<file path="config.mk">
export PLATFORM = asap7
export DESIGN_NAME = run_latency_logger
export DESIGN_NICKNAME = d
export VERILOG_FILES = /design/src/rtl/run_latency_logger_pkg.sv /design/src/rtl/run_latency_logger_fifo.sv /design/src/rtl/run_latency_logger.sv
export SDC_FILE = /design/constraint.sdc
export NUM_CORES = 1
export LEC_CHECK = 0
export BUFFER_PORTS_ARGS = -buffer_cell BUFx4_ASAP7_75t_R
export CAP_MARGIN = 25
export CORE_ASPECT_RATIO = 0.9
export CORE_UTILIZATION = 60
export CORNER = TC
export DETAILED_ROUTE_END_ITERATION = 10
export GPL_TIMING_DRIVEN = 0
export PLACE_DENSITY = 0.86
export REMOVE_ABC_BUFFERS = 1
export SLEW_MARGIN = 20
export SYNTH_ARGS = -nofsm -noshare
export SYNTH_HDL_FRONTEND = slang
export SYNTH_SLANG_ARGS = --single-unit
</file>
<file path="constraint.sdc">
# times in ps, capacitances in fF
create_clock -name clk -period 692 [get_ports clk]
set_input_delay 207.6 -clock clk [delete_from_list [all_inputs] [get_ports clk]]
set_output_delay 207.6 -clock clk [all_outputs]
set_load 0.5 [all_outputs]
</file>
<file path="src/rtl/run_latency_logger_pkg.sv">
// Shared definitions for the run latency logger: FSM state encoding,
// default widths/depths and the saturation limit of the latency timer.
package run_latency_logger_pkg;

  localparam int unsigned CNT_W_DEF  = 8;
  localparam int unsigned DEPTH_DEF  = 4;
  localparam int unsigned ADDR_W_DEF = 2;

  // Largest latency representable with the default timer width.
  localparam logic [CNT_W_DEF-1:0] TIMER_MAX = '1;

  typedef enum logic [1:0] {
    ST_IDLE     = 2'd0,
    ST_MEASURE  = 2'd1,
    ST_WAIT_LOW = 2'd2
  } state_e;

endpackage : run_latency_logger_pkg

</file>
<file path="src/rtl/run_latency_logger_fifo.sv">
// sync_fifo_fwft: first-word-fall-through FIFO with occupancy count and a
// sticky overflow flag.
//   clk, rst     : clock, synchronous active-low reset
//   push_i       : write push_data_i (dropped when full with no pop)
//   pop_ready_i  : consumer accepts the head entry
//   valid_o      : FIFO non-empty
//   data_o       : head entry, read combinationally from storage
//   count_o      : occupancy 0..DEPTH
//   ovf_o        : set when a push was dropped; cleared only by reset
module sync_fifo_fwft #(
  parameter int unsigned WIDTH  = 8,
  parameter int unsigned DEPTH  = 4,
  parameter int unsigned ADDR_W = 2
) (
  input  logic              clk,
  input  logic              rst,
  input  logic              push_i,
  input  logic [WIDTH-1:0]  push_data_i,
  input  logic              pop_ready_i,
  output logic              valid_o,
  output logic [WIDTH-1:0]  data_o,
  output logic [ADDR_W:0]   count_o,
  output logic              ovf_o
);

  localparam logic [ADDR_W:0] FULL_CNT = (ADDR_W+1)'(DEPTH);

  logic [WIDTH-1:0]  mem_q [DEPTH];
  logic [ADDR_W-1:0] wr_ptr_q, rd_ptr_q;
  logic [ADDR_W:0]   count_q, count_d;
  logic              ovf_q;

  logic full_c, do_pop_c, do_push_c, drop_c;

  // A full FIFO still accepts a push when the head is popped on the same edge;
  // the write lands in the slot being vacated, which becomes the new tail.
  always_comb begin
    full_c    = (count_q == FULL_CNT);
    do_pop_c  = valid_o && pop_ready_i;
    do_push_c = push_i && (!full_c || do_pop_c);
    drop_c    = push_i && full_c && !do_pop_c;
  end

  always_comb begin
    count_d = count_q;
    case ({do_push_c, do_pop_c})
      2'b10:   count_d = count_q + (ADDR_W+1)'(1);
      2'b01:   count_d = count_q - (ADDR_W+1)'(1);
      default: count_d = count_q;
    endcase
  end

  always_ff @(posedge clk) begin
    if (!rst) begin
      for (int i = 0; i < int'(DEPTH); i++) mem_q[i] <= '0;
      wr_ptr_q <= '0;
      rd_ptr_q <= '0;
      count_q  <= '0;
      ovf_q    <= 1'b0;
    end else begin
      if (do_push_c) begin
        mem_q[wr_ptr_q] <= push_data_i;
        wr_ptr_q        <= wr_ptr_q + ADDR_W'(1);
      end
      if (do_pop_c) rd_ptr_q <= rd_ptr_q + ADDR_W'(1);
      count_q <= count_d;
      if (drop_c) ovf_q <= 1'b1;
    end
  end

  assign valid_o = (count_q != '0);
  assign data_o  = mem_q[rd_ptr_q];
  assign count_o = count_q;
  assign ovf_o   = ovf_q;

endmodule : sync_fifo_fwft

</file>
<file path="src/rtl/run_latency_logger.sv">
// run_latency_logger: times each start->done run of the upstream controller
// and queues the latency (in clock edges) into an FWFT event FIFO.
//   clk, rst          : clock, synchronous active-low reset
//   s, g              : start strobe and done level from the controller
//   ev_valid/ev_ready : event FIFO handshake, ev_data is the head latency
//   ev_count          : FIFO occupancy 0..DEPTH
//   ovf               : sticky, a measurement was dropped on a full FIFO
//   busy              : FSM not in IDLE
module run_latency_logger
  import run_latency_logger_pkg::*;
#(
  parameter int unsigned CNT_W  = CNT_W_DEF,
  parameter int unsigned DEPTH  = DEPTH_DEF,
  parameter int unsigned ADDR_W = ADDR_W_DEF
) (
  input  logic              clk,
  input  logic              rst,
  input  logic              s,
  input  logic              g,
  output logic              ev_valid,
  input  logic              ev_ready,
  output logic [CNT_W-1:0]  ev_data,
  output logic [ADDR_W:0]   ev_count,
  output logic              ovf,
  output logic              busy
);

  // Saturation limit for this instance's timer width.
  localparam logic [CNT_W-1:0] TMAX = '1;

  state_e           state_q, state_d;
  logic [CNT_W-1:0] timer_q, timer_d;
  logic             busy_q;
  logic             push_c;

  // State register; busy is registered alongside the state it reflects.
  always_ff @(posedge clk) begin
    if (!rst) begin
      state_q <= ST_IDLE;
      timer_q <= '0;
      busy_q  <= 1'b0;
    end else begin
      state_q <= state_d;
      timer_q <= timer_d;
      busy_q  <= (state_d != ST_IDLE);
    end
  end

  // Next-state logic. WAIT_LOW ignores s so a long g yields one entry.
  always_comb begin
    state_d = state_q;
    case (state_q)
      ST_IDLE:     if (s) state_d = ST_MEASURE;
      ST_MEASURE:  if (g) state_d = ST_WAIT_LOW;
      ST_WAIT_LOW: if (!g) state_d = ST_IDLE;
      default:     state_d = ST_IDLE;
    endcase
  end

  // Timer and push. The timer starts at 1 on the start edge so the value
  // pushed on the done edge equals the number of edges between them.
  always_comb begin
    timer_d = timer_q;
    push_c  = 1'b0;
    case (state_q)
      ST_IDLE: begin
        if (s) timer_d = CNT_W'(1);
      end
      ST_MEASURE: begin
        if (g) begin
          push_c = 1'b1;
        end else if (timer_q != TMAX) begin
          timer_d = timer_q + CNT_W'(1);
        end
      end
      default: begin
        timer_d = timer_q;
      end
    endcase
  end

  sync_fifo_fwft #(
    .WIDTH  (CNT_W),
    .DEPTH  (DEPTH),
    .ADDR_W (ADDR_W)
  ) u_fifo (
    .clk         (clk),
    .rst         (rst),
    .push_i      (push_c),
    .push_data_i (timer_q),
    .pop_ready_i (ev_ready),
    .valid_o     (ev_valid),
    .data_o      (ev_data),
    .count_o     (ev_count),
    .ovf_o       (ovf)
  );

  assign busy = busy_q;

endmodule : run_latency_logger

</file>
# --- Yosys cells after proc, flatten, opt, wreduce, memory -nomap -nowiden ---
# Memories as Yosys holds them, arrays and structs flattened. A register that Yosys moved wholly into a read port is not among the register bits.
# Index checks and enable logic that the tools add are counted.
totals:
  inputBits: 5
  regBits: 19
  output_inout_bits: 14
  mem_bits_rw: 32
  memories: 1
  word_cells: 56
mem_list:
  columns: ["memory", "words", "word_bits", "rd", "rd_clocked_by_memory_dff", "wr", "line", "source"]
  rows:
  - ["u_fifo.mem_q", 4, 8, 1, 1, 4, "run_latency_logger_fifo.sv:28", "logic [WIDTH-1:0] mem_q [DEPTH];"]
op_classes:
  n_addsub: 5
  eq_ne: 9
  mux: 20
  n_reduce_logical: 14
op_table:
  columns: ["op", "n"]
  rows:
  - ["8-bit 2-to-1 mux", 4]
  - ["8-bit one-hot mux with 2 select lines", 1]
  - ["2-bit 2-to-1 mux", 6]
  - ["8-bit by 1-bit adder with 8-bit output (second input constant)", 1]
  - ["8-bit != test (second input constant)", 1]
  - ["8-bit OR reduction", 1]
  - ["1-bit 2-to-1 mux", 7]
  - ["2-bit != test (second input constant)", 3]
  - ["2-bit one-hot mux with 3 select lines", 1]
  - ["3-bit one-hot mux with 2 select lines", 1]
  - ["2-bit nonzero test", 3]
  - ["2-bit by 1-bit adder with 2-bit output (second input constant)", 2]
  - ["2-bit by 1-bit equality test with 1-bit output (second input constant)", 2]
  - ["2-bit equality test (second input constant)", 2]
  - ["1-bit logical AND", 4]
  - ["4-bit AND reduction", 1]
  - ["3-bit by 1-bit adder with 3-bit output (second input constant)", 1]
  - ["3-bit equality test (second input constant)", 1]
  - ["3-bit nonzero test", 1]
  - ["3-bit by 1-bit subtractor with 3-bit output (second input constant)", 1]
  - ["1-bit zero test", 2]
  - ["2-bit zero test", 1]
  - ["1-bit logical OR", 1]

# --- Longest topological paths before layout ---
# Gate-level depths: netlist of run 1.
logic_depth:
  depth_word: 9
  mapped_depth: 7
  mapped_depth_nobuf: 4

# --- By module ---
# Synthesis of run 1 repeated with hierarchy kept, for this count alone.
unflattened:
  hier_cells: 323
  area_unflattened_um2: 40.139
by_module_without_submodules:
  columns: ["module", "cells_per_inst", "area_each_um2", "seq_area_each_um2", "instances"]
  rows:
  - ["sync_fifo_fwft", 256, 31.609, 12.247, 1]
  - ["run_latency_logger", 67, 8.529, 3.208, 1]

# --- Worst setup path after synthesis of run 1 ---
# Ideal clock, no wire load.
synth_path:
  kind: "input to register"
  startpoint: "input ev_ready"
  endpoint: "memory u_fifo.mem_q[3][0]"
  arrival_ps: 380.1
  n_path_buf: 2
  cell_stages: 6
  required_time_ps: 670.9
  setup_slack_ps: 290.9
  setup_time_ps: 21.1
  path_cell_list: "BUFx2 > INVx1 > AND4x1 > OR5x1 > BUFx3 > OAI22x1"
synth_lines:
  columns: ["item", "line", "source"]
  rows:
  - ["from (decl)", "run_latency_logger.sv:21", "input logic ev_ready,"]
  - ["to (decl)", "run_latency_logger_fifo.sv:28", null]

==> results of run 1 <==
metrics by stage:
| step | setup slack (ps) | utilization | hold slack (ps) | power [W] |
|---|---|---|---|---|
| final | 197.1 | 0.6451 | 52.04 | 0.0001524 |
| after global routing | 181.4 | 0.6451 | 53.00 | 0.0001553 |
| after CTS | 193.0 | 0.6451 | 52.38 | 0.0001524 |
| after detailed placement | 245.2 | 0.6328 | 52.67 | 0.0001102 |
| after global placement | 211.4 | 0.6260 | 52.88 | 0.0001100 |
| after floorplan | 255.9 | - | 51.42 | 0.0001068 |
Yosys cell counts:
cell type / number / area (um2)
DFFHQNx1: 53 / 15.45
OAI22x1: 32 / 4.666
INVx1: 31 / 1.356
AO21x1: 21 / 1.837
NOR2x1: 16 / 1.400
BUFx2: 15 / 1.094
NAND2x1: 11 / 0.9623
OR3x1: 11 / 0.9623
OA211x2: 10 / 1.166
AND3x1: 9 / 0.7873
AND2x2: 8 / 0.6998
BUFx3: 7 / 0.6124
AO31x2: 6 / 1.400
OA21x2: 6 / 0.6124
OR5x1: 6 / 0.6998
BUFx6f: 4 / 0.5832
OAI21x1: 4 / 0.4666
OR2x2: 4 / 0.3499
AND4x1: 3 / 0.3062
AOI211x1: 3 / 0.5249
AOI21x1: 3 / 0.3499
OR4x1: 3 / 0.3062
AO211x2: 2 / 0.4666
INVx2: 2 / 0.1166
NOR3x1: 2 / 0.3208
AND3x2: 1 / 0.1021
AND5x1: 1 / 0.1166
AO32x1: 1 / 0.1166
AOI221x1: 1 / 0.2041
BUFx4f: 1 / 0.1166
INVx3: 1 / 0.07290
NAND3x1: 1 / 0.1604
OA31x2: 1 / 0.2187
OR5x2: 1 / 0.1312
XNOR2x2: 1 / 0.1604
XOR2x2: 1 / 0.1604
power breakdown:
part           switching (W)  internal (W)  leakage (nW)
registers         0.00000236     0.0000912          11.6
clock network      0.0000294     0.0000171         0.912
logic             0.00000722    0.00000516          24.4
total              0.0000390      0.000113          36.9
logic make-up after synthesis:
| kind of cell | after synthesis | synth area share |
|---|---|---|
| AND/OR/NAND/NOR | 77 | 0.1870 |
| XOR/XNOR | 2 | 0.008212 |
| buffers and inverters | 61 | 0.1012 |
| AO/OA/AOI/OAI | 90 | 0.3080 |
| flip-flops | 53 | 0.3957 |
final cells by class:
type | count | area (um2)
fillers | 337 | 22.74
repair buffers | 21 | 2.274
well taps | 56 | 1.633
clock buffers | 7 | 0.6853
multi-input cells | 169 | 19.65
inverters | 34 | 1.545
clock inverters | 1 | 0.1021
flip-flops and latches | 53 | 15.45
worst min-delay path by stage:
stage	from	end	slack, ps	cells past startpoint
floorplan	u_fifo.mem_q[0][0]	u_fifo.mem_q[0][0]	51	1
global placement	u_fifo.mem_q[0][4]	u_fifo.mem_q[0][4]	53	1
detailed placement	u_fifo.mem_q[0][4]	u_fifo.mem_q[0][4]	53	1
CTS	u_fifo.mem_q[0][4]	u_fifo.mem_q[0][4]	52	1
global route	u_fifo.mem_q[3][7]	u_fifo.mem_q[3][7]	53	1
finish	u_fifo.mem_q[3][1]	u_fifo.mem_q[3][1]	52	1
flip-flops by register name (all words and copies together), names as in the netlist, named ones only:
name,count
u_fifo.wr_ptr_q,2
busy,1
u_fifo.mem_q,32
u_fifo.ovf_o,1
state_q,2
timer_q,8
u_fifo.rd_ptr_q,2
u_fifo.count_o,3
critical path, cell delays in order (launching register included):
cell and delay (ps):
DFFHQNx1 89, INVx1 40, OA211x2 52, AO21x1 23
BUFx4 25
layer usage:
layer | up-vias | global-route usage | wire length [um]
M3 | 99 | 0.1560 | 299
M7 | - | 0 | 0
M2 | 1354 | 0.1670 | 239
M4 | 13 | 0.02355 | 51
M1 | 997 | - | -
M5 | 0 | 0.01776 | 10
M6 | 0 | 0 | 0
==> results.yml, run 1 <==
drt:
  wire_per_inst_um: 1.760
  drt-total-wl_um: 600
  drt_pass1_iterations: 4
  via_count: 2463
  drt_iter0_drc: 45
  antenna_left: 0
  drc: 0
  vias_per_cell: 7.223
critical_path:
  crit_path_end_kind: "primary output"
  arrival_ps: 287
  r2r_slack_ps: 366
  critPathMaxFanout: 9
  required_ps: 484
  start_kind: "flip-flop"
  path_class: "reg2out"
  timing.rr.end: "u_fifo.mem_q[2][4]"
  reg2reg_depth: 4
  r2r_start: "state_q[1]"
  worstSetupEndpoint: "ev_data[7]"
place:
  gp_congestion: 0.5162
  numPortBuffers: 18
  place_hpwl_um: 436.6
  dp_cells: 333
  place_area_um2: 40.56
clock_network:
  cts_tree: "done"
  htreeDepth: 2
  cts.sinks: 53
  post_cts_resized: 0
  hold_buffers: 0
  cts-root-buf: "BUFx2"
  cts_buffer_depth: 2
  clock_latency_ps: 59
  cts_buffers: 5
  cts_setup_buffers: 0
  clk_pin_slew_ps: 47
global_routing:
  grt_pass1_vias: 2254
  overflow: 0
  grt_max_degree: 17
  grt_pass1_wl_um: 1002
  track_usage: 0.07535
synth:
  ys_ff_latch: 53
  synthesis.area_um2: 39.06
  ys_seq_area_frac: 0.3957
  yosys_warnings: 1
  synth.avg_cell_area_um2: 0.1380
  synth_cells: 283
  netlist-cell-type-count: 36
power:
  p_leak_nw: 36.93
  ir_drop_v: 0.001011
  power_per_cell_area_nw_per_um2: 3687
sta:
  worst-slew-pin-transition_ps: 128.2
  finClkSkew_ps: 6.272
  hold_viol_final: 0
  setup_viol: 0
  fmax_mhz: 2021
  tns_ps: 0
  rsz0062_at_grt: "no"
  period_share: 0.7152
  relSlewSlack: 0.5994
  min_period_ps: 494.9
  slew_viol_final: 0
run_status:
  status: "completed"
finish:
  area_growth_syn_to_layout_pct: 5.860
  final_common_cell: "DFFHQNx1"
  final_cell_area_um2: 41.35
  final_cell_mix: "DFFHQNx1, OAI22x1, INVx1, AO21x1, BUFx4"
  drive_above_1_share: 0.2561
  instances_no_fill: 341
  antenna_cells: 0
  nets: 289
floorplanning:
  dieWidth_um: 10.50
  dieArea_um2: 101.4
  ioPinCount: 19
  initial_core_util: 0.6094
  std_cell_rows: 28
  core_region_area_um2: 64.09
  die_y_um: 9.654
hold_path:
  hold_class: "reg2reg"
flow_run:
  max_cap_violations: 0
(Power assumes the default switching activity.)
==> run 2: changes to the inputs <==
Settings changed: CORE_UTILIZATION 60 to 54, PLACE_DENSITY 0.86 to 0.82.
Clock period 692 ps to 440 ps, I/O delays scaled along.
==> run 2 against run 1 <==
  * First-iteration DRC count up 38%
  * Critical endpoint is now ev_data[1]
  * Power up 56%
  * Combinational power up 58%
  * Routed wire length up 5.2%
  * Non-clock buffer count down 1
  * Final cell count up 0.29%
  * Clock skew about the same
==> results.yml, run 2 (same netlist as run 1, synthesis figures left out) <==
run_status:
  status: "completed"
global_routing:
  track_usage: 0.07348
  overflow: 0
  grt_pass1_wl_um: 1060
  grt_pass1_vias: 2223
  grt_max_degree: 17
drt:
  drt_pass1_iterations: 5
  drt_iter0_drc: 62
  drc: 0
  vias_per_cell: 7.082
  via_count: 2422
  antenna_left: 0
  wire_per_inst_um: 1.845
  drt-total-wl_um: 631
finish:
  largest_register_ffs: 32
  antenna_cells: 0
  seq_area_um2: 15.47
  largest-register: "u_fifo.mem_q"
  fin_util: 0.5912
  final_cell_mix: "DFFHQNx1, OAI22x1, INVx1, AO21x1, BUFx4"
  final_common_cell: "DFFHQNx1"
  area_growth_syn_to_layout_pct: 5.599
  drive_above_1_share: 0.2570
  n_fill_cell: 373
  nets: 288
  multi_input_area_um2: 19.65
floorplanning:
  dieWidth_um: 10.96
  initial_core_util: 0.5599
  ioPinCount: 19
  dieArea_um2: 110.4
  core_region_area_um2: 69.77
  die_y_um: 10.07
  std_cell_rows: 29
sta:
  hold_viol_final: 0
  tns_ps: 0
  timing.final.ws_setup_ps: 20.59
  min_period_ps: 419.4
  setup_viol: 0
  period_share: 0.9532
  finClkSkew_ps: 6.251
  hold_ws_ps: 51.73
  relSlewSlack: 0.5901
  fmax_mhz: 2384
  rsz0062_at_grt: "no"
  worst-slew-pin-transition_ps: 131.2
  slew_viol_final: 0
clock_network:
  cts_tree: "done"
  htreeDepth: 2
  cts_setup_buffers: 0
  cts-root-buf: "BUFx2"
  clk_pin_slew_ps: 49
  post_cts_resized: 0
  cts_buffers: 5
  clock_latency_ps: 59
  cts_buffer_depth: 2
  hold_buffers: 0
  cts.sinks: 53
critical_path:
  required_ps: 308
  crit_path_end_kind: "primary output"
  path_class: "reg2out"
  arrival_ps: 287
  start_kind: "flip-flop"
  critPathMaxFanout: 14
power:
  power_per_cell_area_nw_per_um2: 5776
  p_leak_nw: 36.52
  ir_drop_v: 0.001719
hold_path:
  hold_class: "reg2reg"
flow_run:
  max_cap_violations: 0
place:
  numPortBuffers: 18
  gp_congestion: 0.5264
  place_hpwl_um: 440
  pre_cts_slack_ps: 65.79
[run 2: final cells by class]
cell class,count,area share
clock buffers,7,0.01555
flip-flops and latches,53,0.3750
well taps,58,0.04100
inverters,34,0.03747
clock inverters,1,0.002828
repair buffers,20,0.05161
multi-input cells,169,0.4765
[run 2: metrics by stage]
step	total power [W]	instances	instance area, um2
after floorplan	0.0001680	256	36.65
after global placement	0.0001731	332	40.18
after detailed placement	0.0001734	334	40.47
after CTS	0.0002389	342	41.23
after global routing	0.0002435	342	41.25
final	0.0002383	342	41.25
[run 2: critical path, cell delays in order (launching register included)]
cell and delay, ps:
DFFHQNx1 94, BUFx6f 38, NAND2x1 10, OA211x2 35, AO21x1 22, BUFx4 25
[run 2: path summary, 6_finish.rpt]
path	cells after the start	slack (ps)	start	endpoint
max	5	21	flip-flop	ev_data[1]
min reg2reg	1	52	u_fifo.mem_q[0][3]	u_fifo.mem_q[0][3]
max reg2reg	4	111	state_q[1]	u_fifo.mem_q[2][3]
min	1	52	u_fifo.mem_q[0][3]	u_fifo.mem_q[0][3]
[run 2: power by group]
group          internal [W]  switching, W  leakage (nW)  total [W]
registers          0.000143    0.00000379          11.7   0.000147
clock network     0.0000251     0.0000463         0.870  0.0000714
logic            0.00000812     0.0000115          24.0  0.0000196
total              0.000177     0.0000616          36.5   0.000238
[run 2: routing by layer]
metal | GRT usage | wire (um)
M2 | 0.1719 | 270
M3 | 0.1479 | 311
M4 | 0.02086 | 42
M5 | 0.01399 | 7
M6 | 0 | 0
M7 | 0 | 0
==> run 3: changes to the inputs <==
Settings changed: CORE_UTILIZATION 54 to 55, PLACE_DENSITY 0.82 to 0.83, SYNTH_HIERARCHICAL set to 1, SYNTH_MINIMUM_KEEP_SIZE set to 0.
==> run 3 against run 2 <==
  * Via count rose by 12%
  * Clock skew rose by 1.1 ps
  * Sequential cell count stayed put
  * Synthesized cell count increased by 14%
  * Critical path type unchanged
  * Global-route usage grew 0.28 points
  * Highest routed layer unchanged
  * Clock-buffer cell count did not move
  * Final cell count increased by 15%
  * Largest cell class unchanged
==> results.yml, run 3 <==
run_status:
  status: "completed"
critical_path:
  path_class: "reg2out"
  cp_slowest_cell: "DFFHQNx2"
  critPathMaxFanout: 9
  path_buf_inv: 2
  reg2reg_depth: 6
  arrival_ps: 278
  r2r_slack_ps: 108
  start_kind: "flip-flop"
  cpPeakStageDelay_ps: 84
  crit_path_end_kind: "primary output"
  cp_top_family: "flip-flops"
  path_cells: "INVx1 -> OA211x2 -> AO21x1 -> BUFx4"
  timing.rr.end: "u_fifo/count_o[1]"
  r2r_start: "state_q[0]"
  required_ps: 308
finish:
  final_cell_area_um2: 43.70
  antenna_cells: 0
  largest-register: "u_fifo/mem_q"
  area_growth_syn_to_layout_pct: 8.862
  final_cell_mix: "INVx1, DFFHQNx1, AO21x1, AND3x1, AND2x2"
  nets: 339
  largest_register_ffs: 32
  final_common_cell: "INVx1"
  n_fill_cell: 368
  drive_above_1_share: 0.2955
drt:
  vias_per_cell: 6.893
  via_count: 2709
  drc: 0
  antenna_left: 0
  drt_iter0_drc: 87
  drt-total-wl_um: 667
  wire_per_inst_um: 1.697
  drt_pass1_iterations: 3
power:
  ir_drop_v: 0.001852
  power_per_cell_area_nw_per_um2: 5923
  p_leak_nw: 43.79
floorplanning:
  ioPinCount: 19
  core_region_area_um2: 70.19
  std_cell_rows: 29
  die_y_um: 10.10
  initial_core_util: 0.5719
  dieArea_um2: 111.2
  dieWidth_um: 11.00
synth:
  ys_ff_latch: 53
  synthesis.area_um2: 40.14
  synth.avg_cell_area_um2: 0.1243
  yosysTopAreaCellShare: 0.3850
  yosys_warnings: 33
  ys.flop_type: "DFFHQNx1"
  async_reset_ff_frac: 0
  ys_top_cells_by_area: "DFFHQNx1, AO21x1, AND3x1"
  synth_cells: 323
  yosysTopAreaCell: "DFFHQNx1"
  synth_common_cells: "DFFHQNx1, INVx1, AO21x1"
  ys_seq_area_frac: 0.3850
  netlist-cell-type-count: 38
clock_network:
  clk_pin_slew_ps: 51
  cts-root-buf: "BUFx2"
  clock_latency_ps: 60
  cts.sinks: 53
  cts_tree: "done"
  hold_buffers: 0
  cts_buffer_depth: 2
  cts_buffers: 5
  htreeDepth: 2
place:
  pre_cts_slack_ps: 56.72
  place_hpwl_um: 462.3
  numPortBuffers: 18
  gp_congestion: 0.5206
  place_area_um2: 42.46
sta:
  min_period_ps: 409.8
  setup_viol: 0
  slew_viol_final: 0
  timing.final.ws_setup_ps: 30.15
  fmax_mhz: 2440
  relSlewSlack: 0.6520
  hold_viol_final: 0
  finClkSkew_ps: 7.318
  period_share: 0.9315
  rsz0062_at_grt: "no"
  worst-slew-pin-transition_ps: 111.4
  tns_ps: 0
hold_path:
  holdPathStages: 1
  hold_end: "timer_q[7]"
  hold_class: "reg2reg"
  hold_path.startpoint: "timer_q[7]"
global_routing:
  track_usage: 0.07624
  grt_pass1_vias: 2467
  overflow: 0
  grt_pass1_wl_um: 1114
  grt_max_degree: 53
flow_run:
  max_cap_violations: 0
run 3: cell types whose count changed in the layout (fill, tap and decap cells not counted), sizes merged, moves of 5 or more:
| cell | previous run | this run |
|---|---|---|
| AO31 | 6 | 1 |
| OAI22 | 32 | 0 |
| AO22 | 0 | 8 |
| AO21 | 21 | 43 |
| AND2 | 8 | 21 |
| OR5 | 7 | 2 |
| AND3 | 10 | 36 |
| INV | 35 | 55 |
run 3: cell type report:
class                      instances  area (um2)  area share
multi-input combinational        199       20.81      0.4761
sequential                        53       15.48      0.3544
inverter                          54       2.377     0.05439
timing repair buffer              21       2.216     0.05072
tap                               58       1.691     0.03871
clock buffer                       7       1.006     0.02302
clock inverter                     1      0.1166    0.002669
run 3: how the worst max path moves through the flow:
stage / endpoint / slack (ps) / cells past startpoint
5_1_grt: ev_data[0] / 14 / 4
2_1_floorplan: ev_data[0] / 79 / 3
3_5_place_dp: u_fifo/count_o[1] / 57 / 6
6_report: ev_data[0] / 30 / 4
3_3_place_gp: ev_data[0] / 31 / 4
4_1_cts: ev_data[5] / 5 / 6
run 3: kinds of logic (layout without fill, tap and decap cells):
| logic type | after synthesis | count (layout) | synth area share |
|---|---|---|---|
| buffers and inverters | 71 | 83 | 0.09662 |
| AND/OR/NAND/NOR | 118 | 118 | 0.2877 |
| flip-flops | 53 | 53 | 0.3850 |
| AO/OA/AOI/OAI | 76 | 76 | 0.2107 |
| XOR/XNOR | 5 | 5 | 0.01998 |
run 3: stage by stage:
step	total power, W	hold slack, ps	instances	util
finish	0.0002588	62.67	393	0.6226
global route	0.0002640	65.32	393	0.6226
CTS	0.0002588	62.54	392	0.6211
detailed placement	0.0001718	63.45	384	0.6049
global placement	0.0001716	61.20	382	0.6007
floorplan	0.0001653	57.09	306	-
run 3: routing by layer:
layer / GRT usage / routed length (um)
M2: 0.1798 / 263
M3: 0.1576 / 333
M4: 0.01547 / 60
M5: 0.01544 / 10
M6: 0 / 0
M7: 0 / 0
run 3: what timing repair did:
item / 4_1_cts / 5_1_grt
hold endpoints to repair: 0 / 0
gates resized for setup: 1 / 1
setup buffers: 0 / 1
setup endpoints to repair: 4 / 7
run 3: report_power, final:
part | total, W | switching, W | leakage, nW | internal (W)
Combinational | 0.0000187 | 0.0000105 | 30.5 | 0.00000817
Clock | 0.0000936 | 0.0000482 | 1.52 | 0.0000454
Sequential | 0.000146 | 0.00000255 | 11.7 | 0.000144
